File: src/rtl/countdown_timer_4bit.sv
// countdown_timer_4bit: loadable one-shot down-counter with one-cycle DONE expiry pulse.
// Define COUNTDOWN_AUTO_RELOAD_EN for periodic reload at expiry instead of one-shot.
module countdown_timer_4bit #(
    parameter int WIDTH = 4
) (
    input  logic             Clk,
    input  logic             RSTB,
    input  logic             ABORT,
    input  logic             LOAD,
    input  logic [WIDTH-1:0] D,
    input  logic             EN,
    output logic [WIDTH-1:0] Q,
    output logic             BUSY,
    output logic             ZERO,
    output logic             DONE
);
    localparam logic [0:0] IDLE = 1'b0;
    localparam logic [0:0] RUN  = 1'b1;
    logic [0:0]       state;
    logic [WIDTH-1:0] count;
    logic             terminal;
    assign terminal = (state == RUN) && EN && (count == WIDTH'(1));
    assign Q    = count;
    assign BUSY = (state == RUN);
    assign ZERO = (count == '0);
`ifdef COUNTDOWN_AUTO_RELOAD_EN
    logic [WIDTH-1:0] reload;
    always_ff @(posedge Clk or negedge RSTB)
        if (!RSTB)
            reload <= '0;
        else if (!ABORT && LOAD)
            reload <= D;
`endif
    always_ff @(posedge Clk or negedge RSTB)
        if (!RSTB) begin
            count <= '0;
            state <= IDLE;
            DONE  <= 1'b0;
        end else if (ABORT) begin
            count <= '0;
            state <= IDLE;
            DONE  <= 1'b0;
        end else if (LOAD) begin
            count <= D;
            state <= (D != '0) ? RUN : IDLE;
            DONE  <= (D == '0);
        end else if (terminal) begin
`ifdef COUNTDOWN_AUTO_RELOAD_EN
            count <= reload;
            state <= RUN;
`else
            count <= '0;
            state <= IDLE;
`endif
            DONE  <= 1'b1;
        end else begin
            count <= (state == RUN && EN) ? count - WIDTH'(1) : count;
            DONE  <= 1'b0;
        end
endmodule

File: config.mk
export PLATFORM = ihp-sg13g2
export DESIGN_NAME = countdown_timer_4bit
export DESIGN_NICKNAME = d
export VERILOG_FILES = /design/src/rtl/countdown_timer_4bit.sv
export SDC_FILE = /design/constraint.sdc
export NUM_CORES = 1
export LEC_CHECK = 0
export ABC_CLOCK_PERIOD_IN_PS = 800
export BUFFER_PORTS_ARGS = -buffer_cell sg13g2_buf_1
export CORE_AREA = 20 20 83 86
export DETAILED_ROUTE_END_ITERATION = 10
export DIE_AREA = 0 0 103 106
export PLACE_DENSITY = 0.36
export REMOVE_ABC_BUFFERS = 1
export SETUP_SLACK_MARGIN = 0.2
export SLEW_MARGIN = 20
export SYNTH_ARGS = -nofsm -noshare
export SYNTH_HDL_FRONTEND = slang
export SYNTH_SLANG_ARGS = --single-unit
File: constraint.sdc
create_clock -name Clk -period 0.8 [get_ports Clk]
set_input_delay 0.08 -clock Clk [delete_from_list [all_inputs] [get_ports Clk]]
set_output_delay 0.08 -clock Clk [all_outputs]
set_load 0.05 [all_outputs]
-- After elaboration in Yosys (flattened, before gate mapping)
Cells that the tools add are included.
- $add $sub $neg: 1
- equal/unequal tests: 1
- mux-type cells: 11
- reduce and logical (&&, ||, !) cells: 7
- operator list (kind ; number):
    $mux W4 ; 4
    $logic_not A4 Y1 ; 2
    $reduce_bool A4 Y1 ; 2
    $mux W1 ; 7
    $eq A4 B1 Y1 const B ; 1
    $sub A4 B1 Y4 const B ; 1
    $reduce_bool A3 Y1 ; 1
    $logic_and A1 B1 Y1 ; 2
- bits in registers: 6

-- Depth between registers and ports, before layout
Gate-level depths: netlist of run 1.
- word-level depth: 5
- depth in mapped cells: 4
- gate-level depth less buffers: 4

-- Worst setup path after synthesis of run 1
OpenSTA, ideal clock, no wires.
- path type: reg-to-output
- start: reg count[1], in the netlist Q[1]
- end: out ZERO
- arrival time: 0.855 ns
- setup slack: -0.135 ns
- stages on the path, launching flop included: 3
- path buffers: 0
- cells stage by stage: dfrbpq_1 -> or3_1 -> nor2_1
- cells in the longest elaborated chain, start to end: 1
- RTL lines (what ; line ; text):
    start: declaration ; 20 ; logic [WIDTH-1:0] count;
    start signal: assignment ; 57 ; count <= (state == RUN && EN) ? count - WIDTH'(1) : count;
    $logic_not A4 Y1 ; 25 ; assign ZERO = (count == '0);
    end: declaration ; 14 ; output logic ZERO,
Every way passes these cells.

-- Worst setup path after layout of run 1
Same ends and word-level chain as after synthesis.

==> results of run 1 <==
==> power by group through the flow <==
| stage | clock network (mW) | registers, mW | logic [mW] |
|---|---|---|---|
| 2_1_floorplan | 0 | 0.502 | 0.0749 |
| 3_3_place_gp | 0 | 0.459 | 0.200 |
| 3_5_place_dp | 0 | 0.459 | 0.197 |
| 4_1_cts | 0.154 | 0.456 | 0.282 |
| 5_1_grt | 0.169 | 0.460 | 0.333 |
| 6_report | 0.148 | 0.457 | 0.312 |
==> path summary, 6_finish.rpt <==
check	start	to	slack [ns]	depth (start not counted)
worst max-delay path	Q[1]$_DFFE_PN0P_	ZERO	0.004	3
worst min-delay path	LOAD	DONE$_DFF_PN0_	0.16	3
worst max register to register	Q[0]$_DFFE_PN0P_	BUSY$_DFFE_PN0P_	0.03	5
worst min register to register	Q[2]$_DFFE_PN0P_	Q[2]$_DFFE_PN0P_	0.38	3
max in group asynchronous	RSTB	DONE$_DFF_PN0_	0.53	1
min in group asynchronous	RSTB	Q[2]$_DFFE_PN0P_	0.25	1
==> kinds of logic (layout without fill, tap and decap cells) <==
kind of cell | Yosys count | count (layout)
and+or+nand+nor | 24 | 24
AOI/OAI and AO/OA | 12 | 12
DFF | 6 | 6
buffers and inverters | 2 | 34
xor gates and xnor gates | 1 | 1
==> tightest hold or removal path, stage by stage <==
cell and delay (ns):
buf_1 0.10, a21oi_1 0.06, nor2_1 0.04
==> layer usage <==
metal   vias to the layer above  wire, um  track usage
Metal5                        -         0            0
Metal4                        0        14            0
Metal3                        6       934       0.0431
Metal2                      192       913       0.0639
Metal1                      227         -            -
==> what timing repair did <==
action | 4_1_cts | 5_1_grt
pin swaps | 10 | 6
resized for setup | 27 | 7
gates cloned | 0 | 0
setup buffers | 9 | 1
hold buffers | 0 | 0
endpoints found under the setup margin | 13 | 12
==> sequential cells by signal, indices dropped and copies added, names as in the netlist <==
register	cells
BUSY	1
DONE	1
Q	4
==> per-stage QoR <==
stage          worst slack, ns  instance area, sq um  cells  setup TNS (ns)
5_1_grt                -0.0340                  1110     77         -0.0752
3_5_place_dp            0.0314                   838     64               0
3_3_place_gp            0.0147                   838     64               0
6_report               0.00445                  1110     77               0
2_1_floorplan           -0.135                   675     44          -0.419
4_1_cts                0.00285                  1050     76               0
==> layout by cell type, fill, tap and decap left out, types with 2 or more instances in the layout <==
cell | Yosys | routed
a21o_1 | 3 | 3
a21oi_1 | 3 | 2
a21oi_2 | 1 | 2
and2_1 | 2 | 2
buf_1 | 0 | 15
buf_2 | 1 | 10
buf_8 | 0 | 7
dfrbpq_2 | 0 | 5
nand2_1 | 4 | 3
nand2b_1 | 6 | 6
nand3b_1 | 2 | 2
nor2_1 | 3 | 2
nor2_2 | 1 | 2
o21ai_1 | 5 | 5
==> final cells by class <==
cell class,count,share of cell area
repair buffers,30,0.345
flip-flops and latches,6,0.273
clock buffers,3,0.0245
inverters,1,0.00655
multi-input cells,37,0.350
==> metrics, run 1 <==
status completed; max-slew violation count 0; Cell Area, Synth 684 sq um; Synth top cells by count dfrbpq_1, nand2b_1, o21ai_1, nand2_1; final wirelength 1860 um; critical path cell sequence or3_1 -> nor2_2 -> buf_8; CP bufs+invs 1; first-pass GRT wire length 2940 um; area of the multi-input gates 388 sq um; RSZ-0062 raised after global routing true; maximum clock insertion buffer count 2; Clock Sinks 6; number of max-cap violations 0; layout cell share with drive strength beyond 1 0.403; Final Power 917 uW; flop and latch count out of synthesis 6; max incr delay on CP 0.20 ns; XOR/XNOR share of the synthesized area 0.0212; antenna violations before repair 0; vias in the first global route 474; wire per inst 24.2 um; Clock power frac 0.161; Gate Count Post-Synth 45; final hold vios 0; post-synthesis simple-gate area fraction 0.345; Synth top area share 0.430; final hold slack 0.159 ns; drt pass-1 iters 2; pin count of the biggest net entering global routing 8; Die H 106 um; gr usage total 0.0260; num ports 16; HPWL after detailed placement 1430 um; final antenna-violating net count 0; die area 0.0109 sq mm; GRT overflow 0; P_leak 173 nW; Nets 88; largest family of logic cells by synthesized area simple AND/OR/NAND/NOR gates; crit end category output pin; # fillers 272; fin crit share 0.994; max-fanout violation count 0; Synth Flop Type dfrbpq_1; Crit Path Class reg -> out; CTS tree built; Register Area 303 sq um; Synth Area per Inst 15.2 sq um; Startpoint Class flip-flop; switching share of power 0.259; DR vias 425; Seq pwr share 0.499; tap cells 0; Worst-Skew Late Latency 0.15 ns; CP arrival 0.72 ns; synth warn 1; crit path time final 0.796 ns; Synth area leaders dfrbpq_1, nand2b_1, o21ai_1, a21o_1, nand2_1; Unique masters post-synth 20; skew final 0.00473 ns; number of antenna repair diodes 0; H-Tree Depth 1; Crit Path Max Fanout 4; sw power 238 uW; post-layout util 0.294; I/O Buffers 15; drt initial violations 17; CTS Buf Count 3; CP delay by family, top simple AND/OR/NAND/NOR gates; area delta synth->final 62.1%; root buf cell buf_2; post-synthesis compound-gate area fraction 0.183; Setup Viol. Count Final 0; internal power 679 uW; Critical Path RT 0.72 ns; Worst-path clk slew 0.04 ns; Via density 5.52; Residual DRC 0; PwrDens 827 mW/mm^2; biggest area consumer among synthesized cells dfrbpq_1; Core Rows 16; die width 103 um; proportion of synthesized area in mux cells 0; power share of the combinational group 0.340; Starting Density 0.181; Worst path slowest cell dfrbpq_2; Placer Congestion 0.515; sequential fraction of the synthesis area 0.430; core area 0.00377 sq mm; VDD IR-drop max 3410 uV; Slew @ Worst Pin 0.188 ns; maximum clock rate 1260 MHz; Hold Crit Class in -> reg; max_slew headroom 0.925
(Power assumes the default switching activity.)
==> run 2, diff against run 1 <==
--- a/config.mk
+++ b/config.mk
@@ -6,11 +6,11 @@
 export NUM_CORES = 1
 export LEC_CHECK = 0
 export ABC_CLOCK_PERIOD_IN_PS = 800
-export BUFFER_PORTS_ARGS = -buffer_cell sg13g2_buf_1
 export CORE_AREA = 20 20 83 86
 export DETAILED_ROUTE_END_ITERATION = 10
 export DIE_AREA = 0 0 103 106
-export PLACE_DENSITY = 0.36
+export DONT_BUFFER_PORTS = 1
+export PLACE_DENSITY = 0.31
 export REMOVE_ABC_BUFFERS = 1
 export SETUP_SLACK_MARGIN = 0.2
 export SLEW_MARGIN = 20
==> run 2 against run 1 <==
Against the previous run:
- the run now ends with setup timing unresolved
- sequential cell count unchanged
- final area fell by 15%
- die area is the same
- combinational power down 26%
- non-clock buffer count fell by 14
- final cell count is 18% lower
- routed wire length is 7.3% lower
- worst hold slack lost 0.14 ns
- setup slack lost 0.0076 ns
- critical path depth up 2
- global-route usage down 0.17 points
- sequential share of layout area grew 4.7 points
==> metrics, run 2 (synthesized netlist as in run 1, its figures left out) <==
fin crit share 1.00; antenna violations before repair 0; Setup Viol. Count Final 1; die area 0.0109 sq mm; Crit Path Class reg -> reg; VDD IR-drop max 1910 uV; final hold slack 0.0172 ns; pin count of the biggest net entering global routing 12; Clock Sinks 6; switching share of power 0.242; CP endpoint Q[2]$_DFFE_PN0P_; skew final 0.000176 ns; gr usage total 0.0243; reg2reg start Q[0]$_DFFE_PN0P_; maximum clock insertion buffer count 2; maximum clock rate 1250 MHz; Hold Crit Class in -> reg; num ports 16; crit end category flip-flop; Via density 5.89; Final Power 836 uW; drt pass-1 iters 3; first-pass GRT wire length 2770 um; flop2flop setup slack -0.003 ns; reg2reg path depth 5; RSZ-0062 raised after global routing true; internal power 633 uW; most frequent cells in the layout buf_2, nand2b_1, o21ai_1, buf_8, buf_1; GRT Max-Usage Layer Metal2; vias in the first global route 432; number of max-cap violations 0; PwrDens 888 mW/mm^2; layout cell share with drive strength beyond 1 0.381; Top cell by count, worst path o21ai_1; final wirelength 1730 um; number of antenna repair diodes 0; I/O Buffers 0; GR Metal2 Demand/Resource 0.0589; Critical Path RT 0.82 ns; status finished with violations; Starting Density 0.181; Slew @ Worst Pin 0.215 ns; Worst-path clk slew 0.04 ns; drt initial violations 27; post-route setup slack -0.00314 ns; most common cell after layout, fill and taps aside buf_2; CTS Buf Count 3; CP delay by family, top compound AO/OA/AOI/OAI gates; P_leak 180 nW; final hold vios 0; grt Metal3 use 0.0408; power share of the combinational group 0.278; wire length on Metal4 7 um; crit path time final 0.803 ns; Core Rows 16; Critical Path Start Q[0]$_DFFE_PN0P_; die width 103 um; final antenna-violating net count 0; Worst path slowest cell dfrbpq_2; sw power 203 uW; root buf cell buf_2; Die H 106 um; Startpoint Class flip-flop; H-Tree Depth 1; area delta synth->final 37.7%; critical path depth 5; HPWL after detailed placement 1340 um; max-fanout violation count 0; max_slew headroom 0.914; CTS tree built; max FFs per register 4; Clock power frac 0.165; FF-to-FF End Q[2]$_DFFE_PN0P_; max incr delay on CP 0.19 ns; core area 0.00377 sq mm; Placer Congestion 0.514; Crit Path Max Fanout 4; Metal3 WL 825 um; CP bufs+invs 1; Nets 74; WL Metal2 893 um; DR vias 371; max-slew violation count 0; failing checks setup timing; tap cells 0; CP arrival 0.82 ns; Seq pwr share 0.557; wire per inst 27.4 um; grt Metal4 use 0; Residual DRC 0; GRT overflow 0; # fillers 282; Worst-Skew Late Latency 0.14 ns; critical path cell sequence or3_1 -> buf_2 -> a21oi_2 -> o21ai_1 -> o21ai_1; setup TNS -0.00314 ns
## run 2: final cells by class
| type | instances | area (sq um) | share of cell area |
|---|---|---|---|
| Timing Repair Buffer | 16 | 221 | 0.235 |
| Sequential cell | 6 | 301 | 0.320 |
| Inverter | 1 | 7.26 | 0.00771 |
| Multi-Input combinational cell | 37 | 385 | 0.408 |
| Clock buffer | 3 | 27.2 | 0.0289 |
## run 2: worst min path at each step
stage | slack, ns | cells past startpoint | to | from
after floorplan | 0.13 | 1 | BUSY$_DFFE_PN0P_ | ABORT
after detailed placement | 0.14 | 1 | BUSY$_DFFE_PN0P_ | ABORT
final | 0.02 | 1 | Q[1]$_DFFE_PN0P_ | ABORT
after CTS | 0.01 | 1 | Q[2]$_DFFE_PN0P_ | ABORT
after global routing | 0.01 | 1 | Q[1]$_DFFE_PN0P_ | ABORT
after global placement | 0.14 | 1 | BUSY$_DFFE_PN0P_ | ABORT
## run 2: metrics by stage
stage	worst slack, ns	area [sq um]	util	instances
2_1_floorplan	-0.135	675	-	44
3_5_place_dp	0.00852	742	0.197	51
4_1_cts	-0.0118	940	0.249	63
3_3_place_gp	-0.00274	742	0.197	51
6_report	-0.00314	942	0.250	63
5_1_grt	-0.0679	942	0.250	63
## run 2: routing by layer
layer	up-vias	part of all wire
Metal4	0	0.0041
Metal1	198	-
Metal3	4	0.48
Metal2	169	0.52
Metal5	-	0
## run 2: repair_timing
| action | 4_1_cts | 5_1_grt |
|---|---|---|
| pin swaps | 10 | 6 |
| hold buffers | 1 | 0 |
| setup buffers | 8 | 0 |
| endpoints found under the setup margin | 12 | 12 |
| endpoints found under the hold margin | 2 | 0 |
| gates resized for setup | 24 | 1 |
## run 2: power by group through the flow
stage	logic [mW]	clock network, mW	registers, mW
finish	0.232	0.138	0.466
global route	0.249	0.160	0.468
CTS	0.233	0.147	0.466
detailed placement	0.160	0	0.467
global placement	0.164	0	0.466
floorplan	0.0749	0	0.502
## run 2: worst reg2reg max path, delay by kind of cell (launching register included)
kind | cells | stage delay [ns]
AND/OR/NAND/NOR | 1 | 0.18
buffers and inverters | 1 | 0.09
flip-flops | 1 | 0.19
AO/OA/AOI/OAI | 3 | 0.22
==> run 3, diff against run 2 <==
--- a/config.mk
+++ b/config.mk
@@ -10,6 +10,7 @@
 export DETAILED_ROUTE_END_ITERATION = 10
 export DIE_AREA = 0 0 103 106
 export DONT_BUFFER_PORTS = 1
+export GPL_TIMING_DRIVEN = 0
 export PLACE_DENSITY = 0.31
 export REMOVE_ABC_BUFFERS = 1
 export SETUP_SLACK_MARGIN = 0.2
==> run 3 against run 2 <==
Against the previous run:
- the run still ends with setup timing unresolved
- clock power hardly changed
- die area unchanged
- combinational power shrank 56%
- clock skew increased by 0.0011 ns
- sequential cell count stayed put
- largest cell class unchanged
- worst hold slack worse by 0.0053 ns
- non-clock buffer count fell by 12
- sequential share of layout area up 7.0 points
- setup slack got worse by 0.094 ns
==> metrics, run 3 (synthesized netlist as in run 1, its figures left out) <==
status finished with violations; failing checks setup timing; tap cells 0; setup TNS -0.312 ns; maximum clock rate 1110 MHz; Startpoint Class flip-flop; Clock Sinks 6; Worst-Skew Late Latency 0.14 ns; crit path time final 0.898 ns; CP bufs+invs 0; Placer Congestion 0.505; die area 0.0109 sq mm; drt initial violations 15; PwrDens 978 mW/mm^2; GRT overflow 0; Slew @ Worst Pin 0.237 ns; Residual DRC 0; Hold Path Cell Cnt 1; max_slew headroom 0.905; H-Tree Depth 1; RSZ-0062 raised after global routing true; gr usage total 0.0217; Worst-path clk slew 0.04 ns; max FFs per register 4; core area 0.00377 sq mm; die width 103 um; number of max-cap violations 0; number of antenna repair diodes 0; pin count of the biggest net entering global routing 12; num ports 16; Die H 106 um; DR vias 322; Critical Path RT 0.72 ns; max incr delay on CP 0.27 ns; final hold slack 0.0119 ns; Via density 6.31; most frequent cells in the layout nand2b_1, dfrbpq_2, o21ai_1; Crit Path Class reg -> out; CTS Buf Count 3; flop2flop setup slack -0.1 ns; root buf cell buf_2; Crit Path Max Fanout 5; I/O Buffers 0; antenna violations before repair 0; Starting Density 0.181; skew final 0.00126 ns; fin crit share 1.12; CP delay by family, top simple AND/OR/NAND/NOR gates; Worst path slowest cell dfrbpq_2; post-route setup slack -0.0975 ns; CTS tree built; Hold Crit Class in -> reg; final wirelength 1610 um; final hold vios 0; first-pass GRT wire length 2330 um; area delta synth->final 13.5%; area of the multi-input gates 396 sq um; Final Power 760 uW; reg2reg path depth 5; Nets 62; vias in the first global route 327; P_leak 188 nW; most common cell after layout, fill and taps aside nand2b_1; crit end category output pin; max-slew violation count 0; layout cell share with drive strength beyond 1 0.373; wire per inst 31.5 um; post-layout util 0.206; VDD IR-drop max 1570 uV; HPWL after detailed placement 1340 um; final antenna-violating net count 0; Core Rows 16; Register Area 303 sq um; critical path depth 2; maximum clock insertion buffer count 2; max-fanout violation count 0; CP arrival 0.82 ns; drt pass-1 iters 4; critical path cell sequence or3_1 -> nor2_2; Setup Viol. Count Final 4; # fillers 284
## run 3: final timing paths
check | startpoint | endpoint
worst min-delay path | ABORT | Q[1]$_DFFE_PN0P_
min in group asynchronous | RSTB | Q[3]$_DFFE_PN0P_
worst min register to register | Q[2]$_DFFE_PN0P_ | Q[2]$_DFFE_PN0P_
worst max register to register | Q[0]$_DFFE_PN0P_ | Q[2]$_DFFE_PN0P_
worst max-delay path | Q[0]$_DFFE_PN0P_ | ZERO
max in group asynchronous | RSTB | DONE$_DFF_PN0_
## run 3: what timing repair did
item / CTS / global route
setup endpoints to repair: 11 / 8
setup buffers: 2 / 1
hold buffers: 1 / 0
endpoints found under the hold margin: 2 / 0
gates resized for setup: 7 / 6
pin swaps: 2 / 3
## run 3: layout make-up
| class | instances | area share |
|---|---|---|
| Clock buffer | 3 | 0.0350 |
| Sequential cell | 6 | 0.390 |
| Inverter | 1 | 0.0140 |
| Timing Repair Buffer | 4 | 0.0514 |
| Multi-Input combinational cell | 37 | 0.509 |
## run 3: stage by stage
step                cells  setup WS, ns  area (sq um)
floorplan              44        -0.135           675
global placement       44        -0.240           675
detailed placement     44        -0.230           675
CTS                    50        -0.108           753
global route           51        -0.156           777
finish                 51       -0.0975           777
## run 3: report_power, final
group	internal, mW	switching, mW
Combinational	0.0506	0.0523
Sequential	0.445	0.0709
Clock	0.0736	0.0673
Total	0.569	0.191
## run 3: metal layers
metal / share of wire / wire length [um] / up-vias / GRT usage
Metal4: 0.0019 / 3 / 0 / 0
Metal5: 0 / 0 / - / 0
Metal2: 0.53 / 854 / 146 / 0.0538
Metal1: - / - / 174 / -
Metal3: 0.47 / 750 / 2 / 0.0355
